===== config.mk =====
export PLATFORM = asap7
export DESIGN_NAME = collision_judge
export DESIGN_NICKNAME = d
export VERILOG_FILES = /design/src/rtl/game_pkg.sv /design/src/rtl/box_overlap.sv /design/src/rtl/collision_judge.sv
export SDC_FILE = /design/constraint.sdc
export NUM_CORES = 1
export LEC_CHECK = 0
export BUFFER_PORTS_ARGS = -buffer_cell BUFx2_ASAP7_75t_R
export CAP_MARGIN = 20
export CELL_PAD_IN_SITES_DETAIL_PLACEMENT = 1
export CELL_PAD_IN_SITES_GLOBAL_PLACEMENT = 1
export CORE_ASPECT_RATIO = 0.9
export CORE_MARGIN = 2
export CORE_UTILIZATION = 41
export CORNER = TC
export DETAILED_ROUTE_END_ITERATION = 8
export GPL_TIMING_DRIVEN = 0
export HOLD_SLACK_MARGIN = 5.0
export PLACE_DENSITY = 0.78
export SYNTH_ARGS = -nofsm -noshare
export SYNTH_HDL_FRONTEND = slang
export SYNTH_SLANG_ARGS = --single-unit

===== constraint.sdc =====
# times in ps, capacitances in fF
create_clock -name clk -period 610 [get_ports clk]
set_input_delay 91.5 -clock clk [delete_from_list [all_inputs] [get_ports clk]]
set_output_delay 91.5 -clock clk [all_outputs]
set_load 2 [all_outputs]

===== src/rtl/game_pkg.sv =====
// Shared sprite geometry and collision FSM encodings for the game logic.
package game_pkg;

    localparam int COORD_W = 11;

    localparam logic [COORD_W-1:0] MARIO_W      = 11'd34;
    localparam logic [COORD_W-1:0] MARIO_H      = 11'd36;
    localparam logic [COORD_W-1:0] QUEUE_W      = 11'd44;
    localparam logic [COORD_W-1:0] QUEUE_H      = 11'd50;
    localparam logic [COORD_W-1:0] QUEUE_HALF_W = 11'd22;
    localparam logic [COORD_W-1:0] QUEUE_HALF_H = 11'd25;

    typedef enum logic [2:0] {
        ST_IDLE    = 3'd0,
        ST_ARMED   = 3'd1,
        ST_CONFIRM = 3'd2,
        ST_INVULN  = 3'd3,
        ST_DEAD    = 3'd4,
        ST_WON     = 3'd5
    } judge_state_t;

    // Clamp at zero so a box near the screen edge never wraps to the far side.
    function automatic logic [COORD_W-1:0] sat_sub(input logic [COORD_W-1:0] a,
                                                   input logic [COORD_W-1:0] b);
        return (a >= b) ? (a - b) : '0;
    endfunction

endpackage


===== src/rtl/box_overlap.sv =====
// Axis-aligned box intersection in 11-bit unsigned arithmetic; shared edges do not count.
module box_overlap
    import game_pkg::*;
(
    input  logic [COORD_W-1:0] a_x,
    input  logic [COORD_W-1:0] a_y,
    input  logic [COORD_W-1:0] a_w,
    input  logic [COORD_W-1:0] a_h,
    input  logic [COORD_W-1:0] b_x,
    input  logic [COORD_W-1:0] b_y,
    input  logic [COORD_W-1:0] b_w,
    input  logic [COORD_W-1:0] b_h,
    output logic               overlap
);

    // Operands are zero-extended 10/9-bit coordinates, so sums stay below 2^11.
    assign overlap = (a_x < b_x + b_w) && (b_x < a_x + a_w) &&
                     (a_y < b_y + b_h) && (b_y < a_y + a_h);

endmodule


===== src/rtl/collision_judge.sv =====
// Mario collision judge: confirms barrel hits, tracks lives, flags game over / queue reached.
// COLLISION_INVULN_EN enables a timed post-hit grace period instead of waiting for overlap to clear.
//
// state      | meaning
// -----------+-------------------------------------------------------------
// ST_IDLE    | game not running; lives reloaded, flags clear
// ST_ARMED   | watching for queue or barrel overlap
// ST_CONFIRM | barrel overlapping, counting consecutive ticks
// ST_INVULN  | post-hit grace; barrel ignored
// ST_DEAD    | lives exhausted, over held high
// ST_WON     | queue reached, success held high
module collision_judge
    import game_pkg::*;
#(
    parameter int LIVES         = 3,
    parameter int CONFIRM_TICKS = 2,
    parameter int INVULN_TICKS  = 32
) (
    input  logic       clk,
    input  logic       rst,
    input  logic       tick,
    input  logic       running,
    input  logic [9:0] mario_x,
    input  logic [8:0] mario_y,
    input  logic [9:0] barrel_x,
    input  logic [8:0] barrel_y,
    input  logic [9:0] barrel_w,
    input  logic [8:0] barrel_h,
    input  logic [9:0] queue_x,
    input  logic [8:0] queue_y,
    output logic       hit,
    output logic [1:0] lives,
    output logic       over,
    output logic       success
);

    localparam logic [1:0] LIVES_INIT   = 2'(LIVES);
    localparam logic [3:0] CONFIRM_LAST = 4'(CONFIRM_TICKS);

    logic [COORD_W-1:0] m_x, m_y;
    logic [COORD_W-1:0] q_cx, q_cy, q_left, q_top, q_w, q_h;
    logic               barrel_ov, queue_ov;
    logic               hit_now;

    judge_state_t state;
    logic [3:0]   confirm_cnt;
`ifdef COLLISION_INVULN_EN
    localparam logic [7:0] GRACE_LOAD = 8'(INVULN_TICKS);
    logic [7:0]   grace_cnt;
`endif

    assign m_x  = {1'b0, mario_x};
    assign m_y  = {2'b0, mario_y};
    assign q_cx = {1'b0, queue_x};
    assign q_cy = {2'b0, queue_y};

    // When the centre sits within half a sprite of the origin the box is clipped
    // at zero, keeping its right/bottom edge where the full sprite would put it.
    assign q_left = sat_sub(q_cx, QUEUE_HALF_W);
    assign q_top  = sat_sub(q_cy, QUEUE_HALF_H);
    assign q_w    = (q_cx >= QUEUE_HALF_W) ? QUEUE_W : (q_cx + (QUEUE_W - QUEUE_HALF_W));
    assign q_h    = (q_cy >= QUEUE_HALF_H) ? QUEUE_H : (q_cy + (QUEUE_H - QUEUE_HALF_H));

    box_overlap u_barrel_box (
        .a_x     (m_x),
        .a_y     (m_y),
        .a_w     (MARIO_W),
        .a_h     (MARIO_H),
        .b_x     ({1'b0, barrel_x}),
        .b_y     ({2'b0, barrel_y}),
        .b_w     ({1'b0, barrel_w}),
        .b_h     ({2'b0, barrel_h}),
        .overlap (barrel_ov)
    );

    box_overlap u_queue_box (
        .a_x     (m_x),
        .a_y     (m_y),
        .a_w     (MARIO_W),
        .a_h     (MARIO_H),
        .b_x     (q_left),
        .b_y     (q_top),
        .b_w     (q_w),
        .b_h     (q_h),
        .overlap (queue_ov)
    );

    // Queue overlap always outranks a barrel hit on the same tick.
    always_comb begin
        hit_now = 1'b0;
        case (state)
            ST_ARMED:   hit_now = !queue_ov && barrel_ov && (CONFIRM_LAST == 4'd1);
            ST_CONFIRM: hit_now = !queue_ov && barrel_ov && (confirm_cnt + 4'd1 == CONFIRM_LAST);
            default:    hit_now = 1'b0;
        endcase
    end

    always_ff @(posedge clk or posedge rst) begin
        if (rst) begin
            state       <= ST_IDLE;
            lives       <= LIVES_INIT;
            hit         <= 1'b0;
            over        <= 1'b0;
            success     <= 1'b0;
            confirm_cnt <= '0;
`ifdef COLLISION_INVULN_EN
            grace_cnt   <= '0;
`endif
        end else begin
            hit <= 1'b0;
            if (!running) begin
                state       <= ST_IDLE;
                lives       <= LIVES_INIT;
                over        <= 1'b0;
                success     <= 1'b0;
                confirm_cnt <= '0;
`ifdef COLLISION_INVULN_EN
                grace_cnt   <= '0;
`endif
            end else if (tick) begin
                if (hit_now) begin
                    hit         <= 1'b1;
                    lives       <= (lives != 2'd0) ? lives - 2'd1 : 2'd0;
                    confirm_cnt <= '0;
                    if (lives <= 2'd1) begin
                        state <= ST_DEAD;
                        over  <= 1'b1;
                    end else begin
                        state <= ST_INVULN;
`ifdef COLLISION_INVULN_EN
                        grace_cnt <= GRACE_LOAD;
`endif
                    end
                end else begin
                    case (state)
                        ST_IDLE: begin
                            state <= ST_ARMED;
                            lives <= LIVES_INIT;
                        end
                        ST_ARMED: begin
                            if (queue_ov) begin
                                state   <= ST_WON;
                                success <= 1'b1;
                            end else if (barrel_ov) begin
                                state       <= ST_CONFIRM;
                                confirm_cnt <= 4'd1;
                            end
                        end
                        ST_CONFIRM: begin
                            if (queue_ov) begin
                                state       <= ST_WON;
                                success     <= 1'b1;
                                confirm_cnt <= '0;
                            end else if (barrel_ov) begin
                                confirm_cnt <= confirm_cnt + 4'd1;
                            end else begin
                                state       <= ST_ARMED;
                                confirm_cnt <= '0;
                            end
                        end
                        ST_INVULN: begin
                            if (queue_ov) begin
                                state   <= ST_WON;
                                success <= 1'b1;
`ifdef COLLISION_INVULN_EN
                                grace_cnt <= '0;
                            end else if (grace_cnt == 8'd1) begin
                                state     <= ST_ARMED;
                                grace_cnt <= '0;
                            end else begin
                                grace_cnt <= grace_cnt - 8'd1;
                            end
`else
                            end else if (!barrel_ov) begin
                                state <= ST_ARMED;
                            end
`endif
                        end
                        ST_DEAD: state <= ST_DEAD;
                        ST_WON:  state <= ST_WON;
                        default: state <= ST_IDLE;
                    endcase
                end
            end
        end
    end

endmodule


==> summary by stage, run 1 <==
Job
The max-cap violation count is 0.

Final layout
The sequential cell area is 4.549 um^2. The final design area excluding fillers is 74.30 um^2. From synthesis to final layout, the design area changed by 14.00%. The number of fill cells in the layout is 1113. The fraction of final layout cells sized beyond drive strength 1 is 48.57%. Summing all multi-input logic gate instances after layout gives 55.39 um^2. The final layout net count is 749. The number of antenna diodes is 0.

The core utilization of the finished layout is 48.37%.

GRT
The wire length of the first global-routing pass is 2611 um. The pin count of the biggest net entering global routing is 13. The via count of the first global-routing pass is 5505. In the global route stage, overall resource usage came out at 6.782%. The total overflow left after global routing is 0.

Critical path
The nature of the critical path startpoint is an input port. The data arrival time of the critical path is 642 ps. The required time of the critical path is 652 ps.

Along the worst path, the maximum fanout reaches 6. STA classifies the critical path endpoint as a flip-flop. Counting cells, the worst reg-to-reg path comes to 8. The capture instance of the worst register-to-register path is state[0]. The worst reg2reg path startpoint is confirm_cnt[0]. The slack of the worst reg-to-reg path is 306 ps.

The category of the most critical setup path is in -> reg.

Clocking
The clock input transition at the sequential cells of the worst setup and hold paths is 16 ps. The total of hold buffers inserted after clock tree synthesis is 0. TritonCTS built the clock tree. For this design, the sink count on the clock tree is 12.

Counting the buffers created by CTS gives 3. In this run the number of H-tree levels came out at 1. The cell sitting at the root of the clock tree is a BUFx4. The clock passes through at most 2 buffers. The latest clock arrival within the worst-skew pair is 48 ps.

Pwr
In this run the static leakage power is 54.38 nW. The power density over the cells is 3033 nW/um^2. Of the total power, registers draw 12.2%. The total net switching power is 100.3 uW. The clock network burns 7.1% of the power. In this run switching power makes up 44.53% of total power. The cell-internal power is 124.9 uW. The part of the power in combinational logic is 80.7%. The worst IR drop on VDD is 755.8 uV.

Routing
The DRC violation total after the first TritonRoute iteration is 129. After detailed routing, the number of vias per cell comes to 7.860. For this run, design rule violations remaining after detail routing come to 0. For this run, the detailed router's first-pass iteration total came to 4. Dividing the detail-routed wire length by the instance count gives 2.188 um.

The vias after detailed routing is 5887. In this run the remaining antenna-violating nets after routing total 0. Wires add up to 1639 um.

STA
For the pin with the worst max-slew slack, the measured transition is 106.0 ps. The worst relative slew slack is 66.86%. The fmax is 1.667 GHz.

The total count of max-transition violations in the final report was 0. Of the available clock period, the critical path in the final layout requires 98.32%. For the final database, setup skew stands at 1.860 ps.

The number of failing hold endpoints at the final stage is 0. The clock period minus final worst setup slack is 599.8 ps. The final-report setup violation count is 0.

Synthesis
In the synthesized netlist, the cells that appear most often are INVx1 (67), AO21x1 (54), AND2x2 (33), OA21x2 (33), XNOR2x2 (30). The count of unique library cells instantiated by Yosys is 44. The total of flip-flops plus latches after synthesis is 12. The most common cell in the netlist is INVx1. In this run the mean area of a mapped cell was 0.1126 um^2.

In the synthesized netlist the async set-or-reset flop fraction comes to 100.0%. The register area share after synthesis is 6.980%. The area share of the largest cell type after synthesis is 7.383%. The most area-hungry cell type in the Yosys netlist is XNOR2x2. The cell count after synthesis came out at 579. Among all flip-flop cells after synthesis, the most frequent one is DFFASRHQNx1.

By area the synthesized netlist is led by XNOR2x2 (7.4%), AO21x1 (7.2%), DFFASRHQNx1 (7.0%). Summing every instance area after synthesis gives 65.17 um^2. The number of warnings reported in the yosys synthesis log is 1.

Floorplanning
The initial utilization of the core area, before any placement, comes to 42.43%. Row generation in the floorplan step produced 43 rows. The number of ports placed on the die boundary is 85. The overall die height is 15.96 um.

The core area is 153.6 um^2. The floorplan step defined a die boundary enclosing 275.9 um^2. The die is 17.29 um wide.

Worst hold path
In this run the worst hold path is classified as reg -> reg. The worst hold path startpoint is confirm_cnt[0]. The number of cells on the worst hold path is 1. For hold timing, the worst endpoint is confirm_cnt[0].

Status
The run finished with clean final reports.

Placement
The count of buffers added on input and output ports is 63. Detailed placement ended at an HPWL of 1391 um. The post-detailed-placement cell area is 72.94 um^2. The weighted congestion reported at the end of routability-driven placement is 0.5805.
==> how the worst max path moves through the flow <==
| stage | startpoint | endpoint | depth (start not counted) |
|---|---|---|---|
| floorplan | barrel_w[0] | confirm_cnt[0] | 17 |
| global placement | barrel_x[0] | confirm_cnt[0] | 18 |
| detailed placement | barrel_x[0] | confirm_cnt[2] | 18 |
| CTS | barrel_x[0] | confirm_cnt[2] | 19 |
| global route | barrel_w[1] | confirm_cnt[1] | 19 |
| finish | barrel_w[1] | confirm_cnt[1] | 19 |
==> cell families (layout without fill, tap and decap cells) <==
kind of cell / after synthesis / count (layout) / synth area share [%]
flops: 12 / 12 / 6.980
simple gates: 172 / 172 / 24.23
xor+xnor: 58 / 58 / 14.30
compound gates: 214 / 214 / 40.81
fa+ha+maj: 24 / 24 / 5.280
buf+inv: 98 / 171 / 8.345
other cells: 1 / 12 / 0.06711
==> what timing repair did <==
| action | CTS | global route |
|---|---|---|
| pin swaps | 1 | 14 |
| setup endpoints to repair | 11 | 8 |
| setup buffers | 2 | 5 |
| resized for setup | 0 | 14 |
==> power groups by stage <==
stage / clock [mW] / sequential [mW] / combinational, mW
finish: 0.0161 / 0.0274 / 0.182
global route: 0.0172 / 0.0277 / 0.190
CTS: 0.0162 / 0.0272 / 0.178
detailed placement: 0 / 0.0277 / 0.177
global placement: 0 / 0.0275 / 0.174
floorplan: 0 / 0.0266 / 0.150
==> state kept, by name, summed over array words and instances (netlist names) <==
register     cells
confirm_cnt      4
state            3
lives            2
hit              1
over             1
success          1
==> final cells by class <==
cell class / instances / area share [%]
Multi-Input combinational cell: 468 / 74.55
Timing Repair Buffer: 70 / 7.496
Sequential cell: 12 / 6.122
Inverter: 67 / 3.964
Buffer: 31 / 3.375
Tap cell: 86 / 3.375
Tie cell: 12 / 0.7064
Clock buffer: 3 / 0.4121
==> metrics by stage <==
stage / hold WS [ps] / TNS, ps / power, mW / setup slack, ps / std cells
global route: 66.20 / -6.260 / 0.2351 / -2.783 / 749
detailed placement: 64.30 / -979.2 / 0.2045 / -103.3 / 739
global placement: 62.42 / -888.6 / 0.2011 / -93.79 / 739
finish: 64.23 / 0 / 0.2253 / 10.23 / 749
floorplan: 59.88 / -285.8 / 0.1766 / -40.21 / 590
CTS: 64.45 / 0 / 0.2219 / 0.2419 / 744
==> worst max-delay path, stage by stage <==
cell      delay (ps)
BUFx3             17
OA211x2           31
OA22x2            30
INVx2             10
FAx1              20
INVx1             20
FAx1              44
BUFx3             25
XOR2x2            34
AOI211x1           9
OA211x2           40
AO221x1           32
AND4x1            18
OR4x1             39
MAJx2             35
AO211x2           32
AO221x2           50
AO22x2            31
AO32x1            29
==> per-layer routing <==
layer / wire length (um) / track usage [%] / vias to the layer above
M5: 80 / 2.197 / 0
M3: 775 / 13.47 / 285
M7: 0 / 0 / -
M2: 657 / 15.58 / 3260
M4: 125 / 1.571 / 63
M6: 0 / 0 / 0
M1: - / - / 2279
==> cell usage in the layout (no fill, tap or decap), types with 15 or more instances in the layout <==
| cell type | netlist | layout |
|---|---|---|
| NAND2x1 | 25 | 24 |
| BUFx2 | 26 | 84 |
| OR2x2 | 18 | 18 |
| AO21x1 | 54 | 54 |
| INVx1 | 67 | 66 |
| AND3x1 | 25 | 24 |
| OA211x2 | 16 | 16 |
| NOR2x1 | 18 | 18 |
| XNOR2x2 | 30 | 30 |
| OA21x2 | 33 | 33 |
| MAJx2 | 20 | 20 |
| AND4x1 | 15 | 15 |
| XOR2x2 | 27 | 27 |
| OR3x1 | 20 | 20 |
| AO22x1 | 16 | 15 |
| AND2x2 | 33 | 32 |
Power figures use the tool's default switching activity.
==> run 2: changes to the inputs <==
--- a/config.mk
+++ b/config.mk
@@ -17,6 +17,7 @@
 export GPL_TIMING_DRIVEN = 0
 export HOLD_SLACK_MARGIN = 5.0
 export PLACE_DENSITY = 0.78
+export SETUP_SLACK_MARGIN = 30.0
 export SYNTH_ARGS = -nofsm -noshare
 export SYNTH_HDL_FRONTEND = slang
 export SYNTH_SLANG_ARGS = --single-unit
==> run 2 against run 1 <==
Final cell count up 0.27%; critical path depth unchanged; sequential power barely moved; clock power about the same; combinational power is essentially flat; total power increased by 0.41%; critical path type unchanged; highest routed layer unchanged.
==> summary by stage, run 2 (same netlist as run 1, synthesis figures left out) <==
Final layout
The area occupied by multi-input gates is 55.40 um^2. The register containing the most flip-flops in the final layout is confirm_cnt. The repair_antennas step left the layout with diodes totalling 0. The final layout net count is 751.

The largest registers in the layout are confirm_cnt: 4 flops, state: 3 flops, lives: 2 flops. The sequential cell area is 4.549 um^2. The library cells used most frequently in the layout, excluding fill and tap cells, are BUFx2 (84), INVx1 (66), AO21x1 (54), OA21x2 (33), AND2x2 (32).

After filler insertion, the fill cell instance count of the layout stands at 1110. The most common cell after layout, fill and taps aside is BUFx2. The flip-flop count of the largest register after layout is 4. From synthesis to final layout, the design area changed by 14.56%. Cells with a size suffix above 1 make up 48.87% of the layout.

Pwr
The relative contribution of sequential cells to total power is 12.1%. The completed layout was analyzed and its total power is 226.2 uW. The worst IR drop on VDD is 756.6 uV.

In this run, the combinational gates consume 80.8% of the power. The power density over the cells is 3030 nW/um^2. Internal power comes to 125.7 uW. In this run switching power makes up 44.40% of total power.

The leakage power is 55.14 nW. The clock network burns 7.1% of the power. For this design the total switching power over the nets is 100.4 uW.

Critical path
STA classifies the critical path startpoint as an input port. The worst reg-to-reg path cell count is 9. The largest delay contributor family on the critical path is compound AO/OA/AOI/OAI gates.

The number of buffers and inverters on the critical path is 4. Data on the critical path arrives at its endpoint at 640 ps. The slack of the worst reg-to-reg path is 300 ps.

The category of the worst setup path capture point is a flip-flop. The worst reg2reg path startpoint is confirm_cnt[0]. The number of cells on the critical path is 19. The slowest cell on the critical path is AO221x2.

Traced cell by cell, the critical path runs through BUFx12f, OA211x2, OA22x2, INVx2, FAx1, INVx1, FAx1, BUFx3, XOR2x2, AOI211x1, OA211x2, AO221x1, AND4x1, OR4x1, MAJx2, AO211x2, AO221x2, AO22x2, AO32x1. The largest single stage delay on the critical path is 50 ps. In this run the worst path has a maximum fanout of 6.

The capture instance of the worst register-to-register path is state[1]. The critical path in this run is classified as in -> reg. STA puts the critical path data required time at 652 ps.

Clocking
In this run the number of H-tree levels came out at 1. The total of hold buffers inserted after clock tree synthesis is 0. In this run the deepest clock path goes through 2 buffers. The number of clock buffers added by TritonCTS is 3.

The clock tree from TritonCTS is built. Clock tree synthesis found a total of 12 sinks. The CTS root buffer is BUFx4. Clock-pin slew was measured on the worst setup and hold paths at 16 ps. The clock reaches the later pin of the worst-skew pair after 48 ps.

STA
The worst relative slew slack is 66.77%. The fmax is 1.673 GHz. The total count of max-transition violations in the final report came to 0. The final critical path takes up 98.00% of the cycle. The final-report setup violation count is 0. The transition time of the tightest slew-check pin is 106.3 ps. The number of failing hold endpoints at the final stage is 0.

Setup repair after global routing could not meet its margin everywhere. The clock period minus final worst setup slack is 597.8 ps. Clock skew on the completed layout was measured at 1.819 ps.

The final hold slack is 63.88 ps.

Routing
The sum of routed wire length over all layers is 1642 um. The routed design uses 780 um of M3 wire. The detailed router finished its first iteration with 122 violations. The routed wire length per instance is 2.186 um. The vias after detailed routing is 5856. The remaining routing DRC violations is 0. The first-pass detailed-route iteration total is 4.

The number of vias per cell after detailed routing is 7.798. After detailed routing, the M4 layer carries 112 um of wire. The wire length on M2 is 670 um. The remaining antenna violation count after routing is 0.

GRT
The via count of the first global-routing pass was 5535. The first global-routing pass estimated 2629 um of wire. Entering global routing, the biggest net connects 13 pins. Global routing finished with a remaining overflow of 0. The combined global-route utilization of all metal layers is 6.835%.

Floorplanning
The die is 17.29 um wide. Measured along the y axis, the die boundary spans 15.96 um. The number of standard-cell rows in the floorplan is 43.

The die covers 275.9 um^2. The number of ports placed on the die boundary is 85. The initial cell density of the core is 42.43%. The region available for standard cell placement spans 153.6 um^2.

Placement
The detailed placer's ending HPWL is 1391 um. The congestion estimate from routability-driven global placement came to 0.5805. The count of buffers added on input and output ports is 63.

Worst hold path
In this run the most critical hold path is launched from confirm_cnt[0]. The hold path endpoint is confirm_cnt[0]. The path class of the lowest-slack min-delay path is reg -> reg. The number of cells on the worst hold path is 1.

Status
The run finished with clean final reports.

Job
The max-cap violation count is 0.
-- run 2: worst register-to-register path, stage delays in order (launching register included) --
cell and delay (ps):
DFFASRHQNx1 72, INVx1 26, AND4x1 49, INVx1 25, OA21x2 29, INVx1 8
OR3x1 23, BUFx3 22, AO21x1 18, OA21x2 21
-- run 2: metal layers --
metal | vias to the layer above | share of wire (%) | GRT usage [%]
M4 | 63 | 6.8 | 1.586
M5 | 0 | 4.8 | 2.168
M6 | 0 | 0 | 0
M1 | 2283 | - | -
M3 | 256 | 48 | 13.56
M7 | - | 0 | 0
M2 | 3254 | 41 | 15.76
-- run 2: final cells by class --
class,instances,area share [%]
multi-input cells,468,74.20
tie cells,12,0.7030
inverters,67,3.945
plain buffers,31,3.359
clock buffers,3,0.4101
well taps,86,3.359
repair buffers,72,7.928
flip-flops and latches,12,6.093
-- run 2: worst max path at each step --
stage                      startpoint             end  slack (ps)
after floorplan           barrel_w[0]  confirm_cnt[0]         -40
after global placement    barrel_x[0]  confirm_cnt[0]         -94
after detailed placement  barrel_x[0]  confirm_cnt[2]        -103
after CTS                 barrel_x[0]  confirm_cnt[1]          19
after global routing      barrel_x[0]  confirm_cnt[1]          -1
final                     barrel_x[0]  confirm_cnt[1]          12
-- run 2: metrics by stage --
stage	cell area, um^2	worst slack [ps]	setup TNS [ps]	util (%)	std cells
2_1_floorplan	65.84	-40.21	-285.8	-	590
3_3_place_gp	72.94	-93.79	-888.6	47.49	739
3_5_place_dp	72.94	-103.3	-979.2	47.49	739
4_1_cts	74.14	19.10	0	48.27	747
5_1_grt	74.66	-1.110	-1.116	48.61	751
6_report	74.66	12.22	0	48.61	751
-- run 2: what timing repair did --
action,CTS,global route
setup buffers,5,4
setup endpoints to repair,11,9
pin swaps,14,17
gates resized for setup,14,4
-- run 2: power by group through the flow --
| stage | logic (mW) | registers (mW) | clock network (mW) |
|---|---|---|---|
| CTS | 0.180 | 0.0272 | 0.0162 |
| finish | 0.183 | 0.0274 | 0.0161 |
| global route | 0.191 | 0.0277 | 0.0172 |
| floorplan | 0.150 | 0.0266 | 0 |
| detailed placement | 0.177 | 0.0277 | 0 |
| global placement | 0.174 | 0.0275 | 0 |
==> run 3: changes to the inputs <==
--- a/config.mk
+++ b/config.mk
@@ -11,7 +11,7 @@
 export CELL_PAD_IN_SITES_GLOBAL_PLACEMENT = 1
 export CORE_ASPECT_RATIO = 0.9
 export CORE_MARGIN = 2
-export CORE_UTILIZATION = 41
+export CORE_UTILIZATION = 44
 export CORNER = TC
 export DETAILED_ROUTE_END_ITERATION = 8
 export GPL_TIMING_DRIVEN = 0
@@ -20,4 +20,6 @@
 export SETUP_SLACK_MARGIN = 30.0
 export SYNTH_ARGS = -nofsm -noshare
 export SYNTH_HDL_FRONTEND = slang
+export SYNTH_HIERARCHICAL = 1
+export SYNTH_MINIMUM_KEEP_SIZE = 0
 export SYNTH_SLANG_ARGS = --single-unit
==> constraint.sdc (replaced) <==
# times in ps, capacitances in fF
create_clock -name clk -period 530 [get_ports clk]
set_input_delay 79.5 -clock clk [delete_from_list [all_inputs] [get_ports clk]]
set_output_delay 79.5 -clock clk [all_outputs]
set_load 2 [all_outputs]
==> run 3 against run 2 <==
The run now ends with negative setup slack unresolved; hold slack lost 9.6 ps; die area grew 46%; clock power grew 17%; worst setup slack lost 250 ps; sequential power shrank 14%; wire length grew 42%; clock skew shrank 0.11 ps; critical path type unchanged; largest power group unchanged.
==> summary by stage, run 3 <==
Synthesis
The synthesized netlist devotes 30.88% of its cell area to compound gates. The total of flip-flops plus latches after synthesis is 12. After synthesis, the cell types taking the most area are XNOR2x2 (14%), XOR2x2 (8.8%), MAJx2 (7.7%).

In the synthesized netlist, the number of instances is 955. Summing the areas of all and, or, nand and nor instances in the mapped netlist gives 25.64% of the synthesized area. The prevailing post-synth register cell is DFFASRHQNx1.

The area share of fa/ha/maj cells after synthesis is 9.909%. After synthesis, the netlist uses 52 different library cells. The post-synthesis instance area is 113.4 um^2. The async set or reset register ratio after synthesis is 100.0%. By area, the combinational part of the netlist is dominated by compound AO/OA/AOI/OAI gates. In the post-synthesis netlist, the cell with the most instances is XNOR2x2.

Summing the sequential cell areas from Yosys gives 4.010% of the chip area. In the synthesized netlist, the cells that appear most often are XNOR2x2 (97), INVx1 (79), AND2x2 (73). The number of warnings reported in the yosys synthesis log is 34. After Yosys synthesis, XOR and XNOR cells account for 23.71% of the synthesized area. Dividing the synthesized area by the synthesized cell count gives 0.1188 um^2. In this run the biggest area consumer among cell types represents 13.71% of the synthesized area. XNOR2x2 takes more of the synthesized area than any other cell.

Critical path
The slack of the worst reg-to-reg path is 250 ps. The delay contributed by the slowest stage of the critical path is 54 ps. Of all nets on the critical path, the largest fanout is 6.

The category of the worst setup path capture point is a flip-flop. At the worst endpoint, the required time is 562 ps. On the critical path, the stage with the largest delay is an instance of OR5x1. The category of the most critical setup path is in -> reg. The data arrival time of the critical path is 796 ps.

The nature of the critical path startpoint is an input port.

Routing
The number of vias per cell after detailed routing is 6.433. The first detailed-routing pass took 4 iterations. The remaining routing DRC violations is 0. The routed wire length per instance is 1.643 um. After detailed routing, the total wire length is 2332 um. The final route contains 9128 vias.

In the detailed route, the total length drawn on M4 is 136 um. The wire length on M2 is 1051 um. Summed over all nets, wire length on M3 after detailed routing comes to 1074 um. Once detail routing completed, the nets flagged for antenna violations numbered 0. The DRC violation total after the first TritonRoute iteration is 199.

GRT
The via count of the first global-routing pass is 8880. For this run, the total global-route usage over all layers was measured as 6.879%. Entering global routing, the biggest net connects 16 pins. The overall overflow remaining after global route is 0.

The first global-routing pass estimated 3868 um of wire.

Placement
Once placement finished, the instance area stood at 133.8 um^2. The detailed placer's ending HPWL is 1998 um. The port buffer count is 77. Routability-driven placement finished with a final weighted congestion of 0.5414.

Timing analysis after detailed placement gives a worst setup slack of -348.3 ps.

Pwr
The leakage power is 100.4 nW. The worst IR drop on VDD is 1058 uV. Dividing total power by cell area gives a power density of 3189 nW/um^2.

Clocking
For this design, the sink count on the clock tree is 12. Counting along the longest clock path gives a buffer depth of 2. Clock tree synthesis inserted a total of 3 buffers.

The clock input transition at the sequential cells of the worst setup and hold paths is 16 ps. The clock reaches the later pin of the worst-skew pair after 48 ps. TritonCTS built the clock tree. The cell sitting at the root of the clock tree is a BUFx4. The count of H-tree levels built during CTS is 1.

STA
The clock period minus final worst setup slack is 764.9 ps. Once routing completed, OpenROAD measured the worst setup slack at -234.9 ps. The number of failing hold endpoints at the final stage is 0. The final-report setup violation count is 12. The part of the cycle the worst path needs is 144.3%. Derived from the worst setup path, the maximum achievable clock frequency is 1.307 GHz. Setup repair after global routing could not meet its margin everywhere.

The total count of max-transition violations in the final report is 0. For the pin with the worst max-slew slack, the measured transition is 111.3 ps. The worst relative slew slack is 65.21%. The clock tree skew after final layout is 1.708 ps. The final total negative setup slack is -2598 ps.

Final layout
The largest registers in the layout are confirm_cnt: 4 flops, state: 3 flops, lives: 2 flops. The area growth from synthesis to layout is 20.54%. In the layout the commonest cells are TIELOx1 (213), XNOR2x2 (97), BUFx2 (90), INVx1 (78), AND2x2 (70). 0 antenna diodes ended up in the layout. Leaving out fill and tap cells, the most frequent cell in the layout is TIELOx1. In the final design database the tool counted 1403 nets. Ranked by flip-flop count, first place goes to confirm_cnt.

The flip-flop count of the largest register after layout is 4. The number of fill cells in the layout is 2067. The post-route netlist has 46.14% of its cells at a drive strength greater than 1.

The final design area excluding fillers is 136.7 um^2.

Status
The flow ran to the end, but the final reports show violations. The checks that failed: negative setup slack.

Floorplanning
The floorplan step set the die height to 19.23 um. The core area is 250.2 um^2. After floorplanning, the core was divided into 55 placement rows. The initial cell density of the core is 45.34%. Pin placement for this block handled 85 I/O pins. The die outline width is 20.93 um. The total die area is 402.5 um^2.

Worst hold path
The path class of the tightest hold or removal check is in -> async.

Job
The max-cap violation count is 0.
[run 3: cell types whose count changed after synthesis, sizes merged, moves of 14 or more]
cell	delta
AND2	+40
AO21	+19
AO221	+14
INV	+14
MAJ	+47
NAND2	+18
OR2	+38
XNOR2	+71
XOR2	+38
[run 3: stage by stage]
step	hold slack, ps	util [%]	std cells	total power [mW]
global route	58.86	54.66	1419	0.4571
floorplan	73.53	-	1205	0.3620
global placement	72.55	53.49	1392	0.4041
detailed placement	75.31	53.49	1392	0.4070
CTS	55.19	54.52	1415	0.4341
finish	54.29	54.66	1419	0.4361
[run 3: layer usage]
metal  part of all wire (%)  global-route usage (%)  vias to the layer above
M5                      3.0                   1.417                        0
M3                       46                   13.69                      230
M2                       45                   16.76                     4981
M4                      5.8                   1.396                       47
M7                        0                       0                        -
M6                        0                       0                        0
M1                        -                       -                     3870
[run 3: layout make-up]
class	count	area (um^2)	area share, %
well taps	110	3.208	2.346
flip-flops and latches	12	4.549	3.327
repair buffers	101	8.092	5.917
multi-input cells	828	102.8	75.15
tie cells	252	11.02	8.061
plain buffers	32	3.193	2.335
inverters	81	3.616	2.644
clock buffers	3	0.3062	0.2239
[run 3: cell families after synthesis]
kind of cell,count (synthesis)
xor+xnor,167
flops,12
simple gates,312
compound gates,270
buf+inv,113
fa+ha+maj,79
other cells,2
[run 3: worst paths after layout]
path,startpoint,endpoint,depth (start not counted)
setup / recovery,queue_y[0],confirm_cnt[1],25
hold / removal,rst,state[2],2
setup reg to reg,state[1],confirm_cnt[1],6
hold reg to reg,over,over,2
max in group asynchronous,rst,lives[1],2
min in group clk,tick,hit,2
[run 3: repair_timing]
item | CTS | global route
setup endpoints to repair | 12 | 12
setup buffers | 20 | 4
resized for setup | 11 | 0
pin swaps | 30 | 16
hold buffers | 0 | 0
[run 3: worst max-delay path, delay by kind of cell]
kind	cells	cell delay, ps
AO/OA/AOI/OAI	6	192
buffers and inverters	3	47
XOR/XNOR	2	63
AND/OR/NAND/NOR	12	345
adder cells (fa/ha/maj)	2	65
[run 3: where the power goes]
part           leakage (nW)  switching, mW  total (mW)  internal [mW]
Combinational          98.1          0.175       0.394          0.218
Sequential             1.89        0.00277      0.0235         0.0207
Clock                 0.358        0.00868      0.0189         0.0102
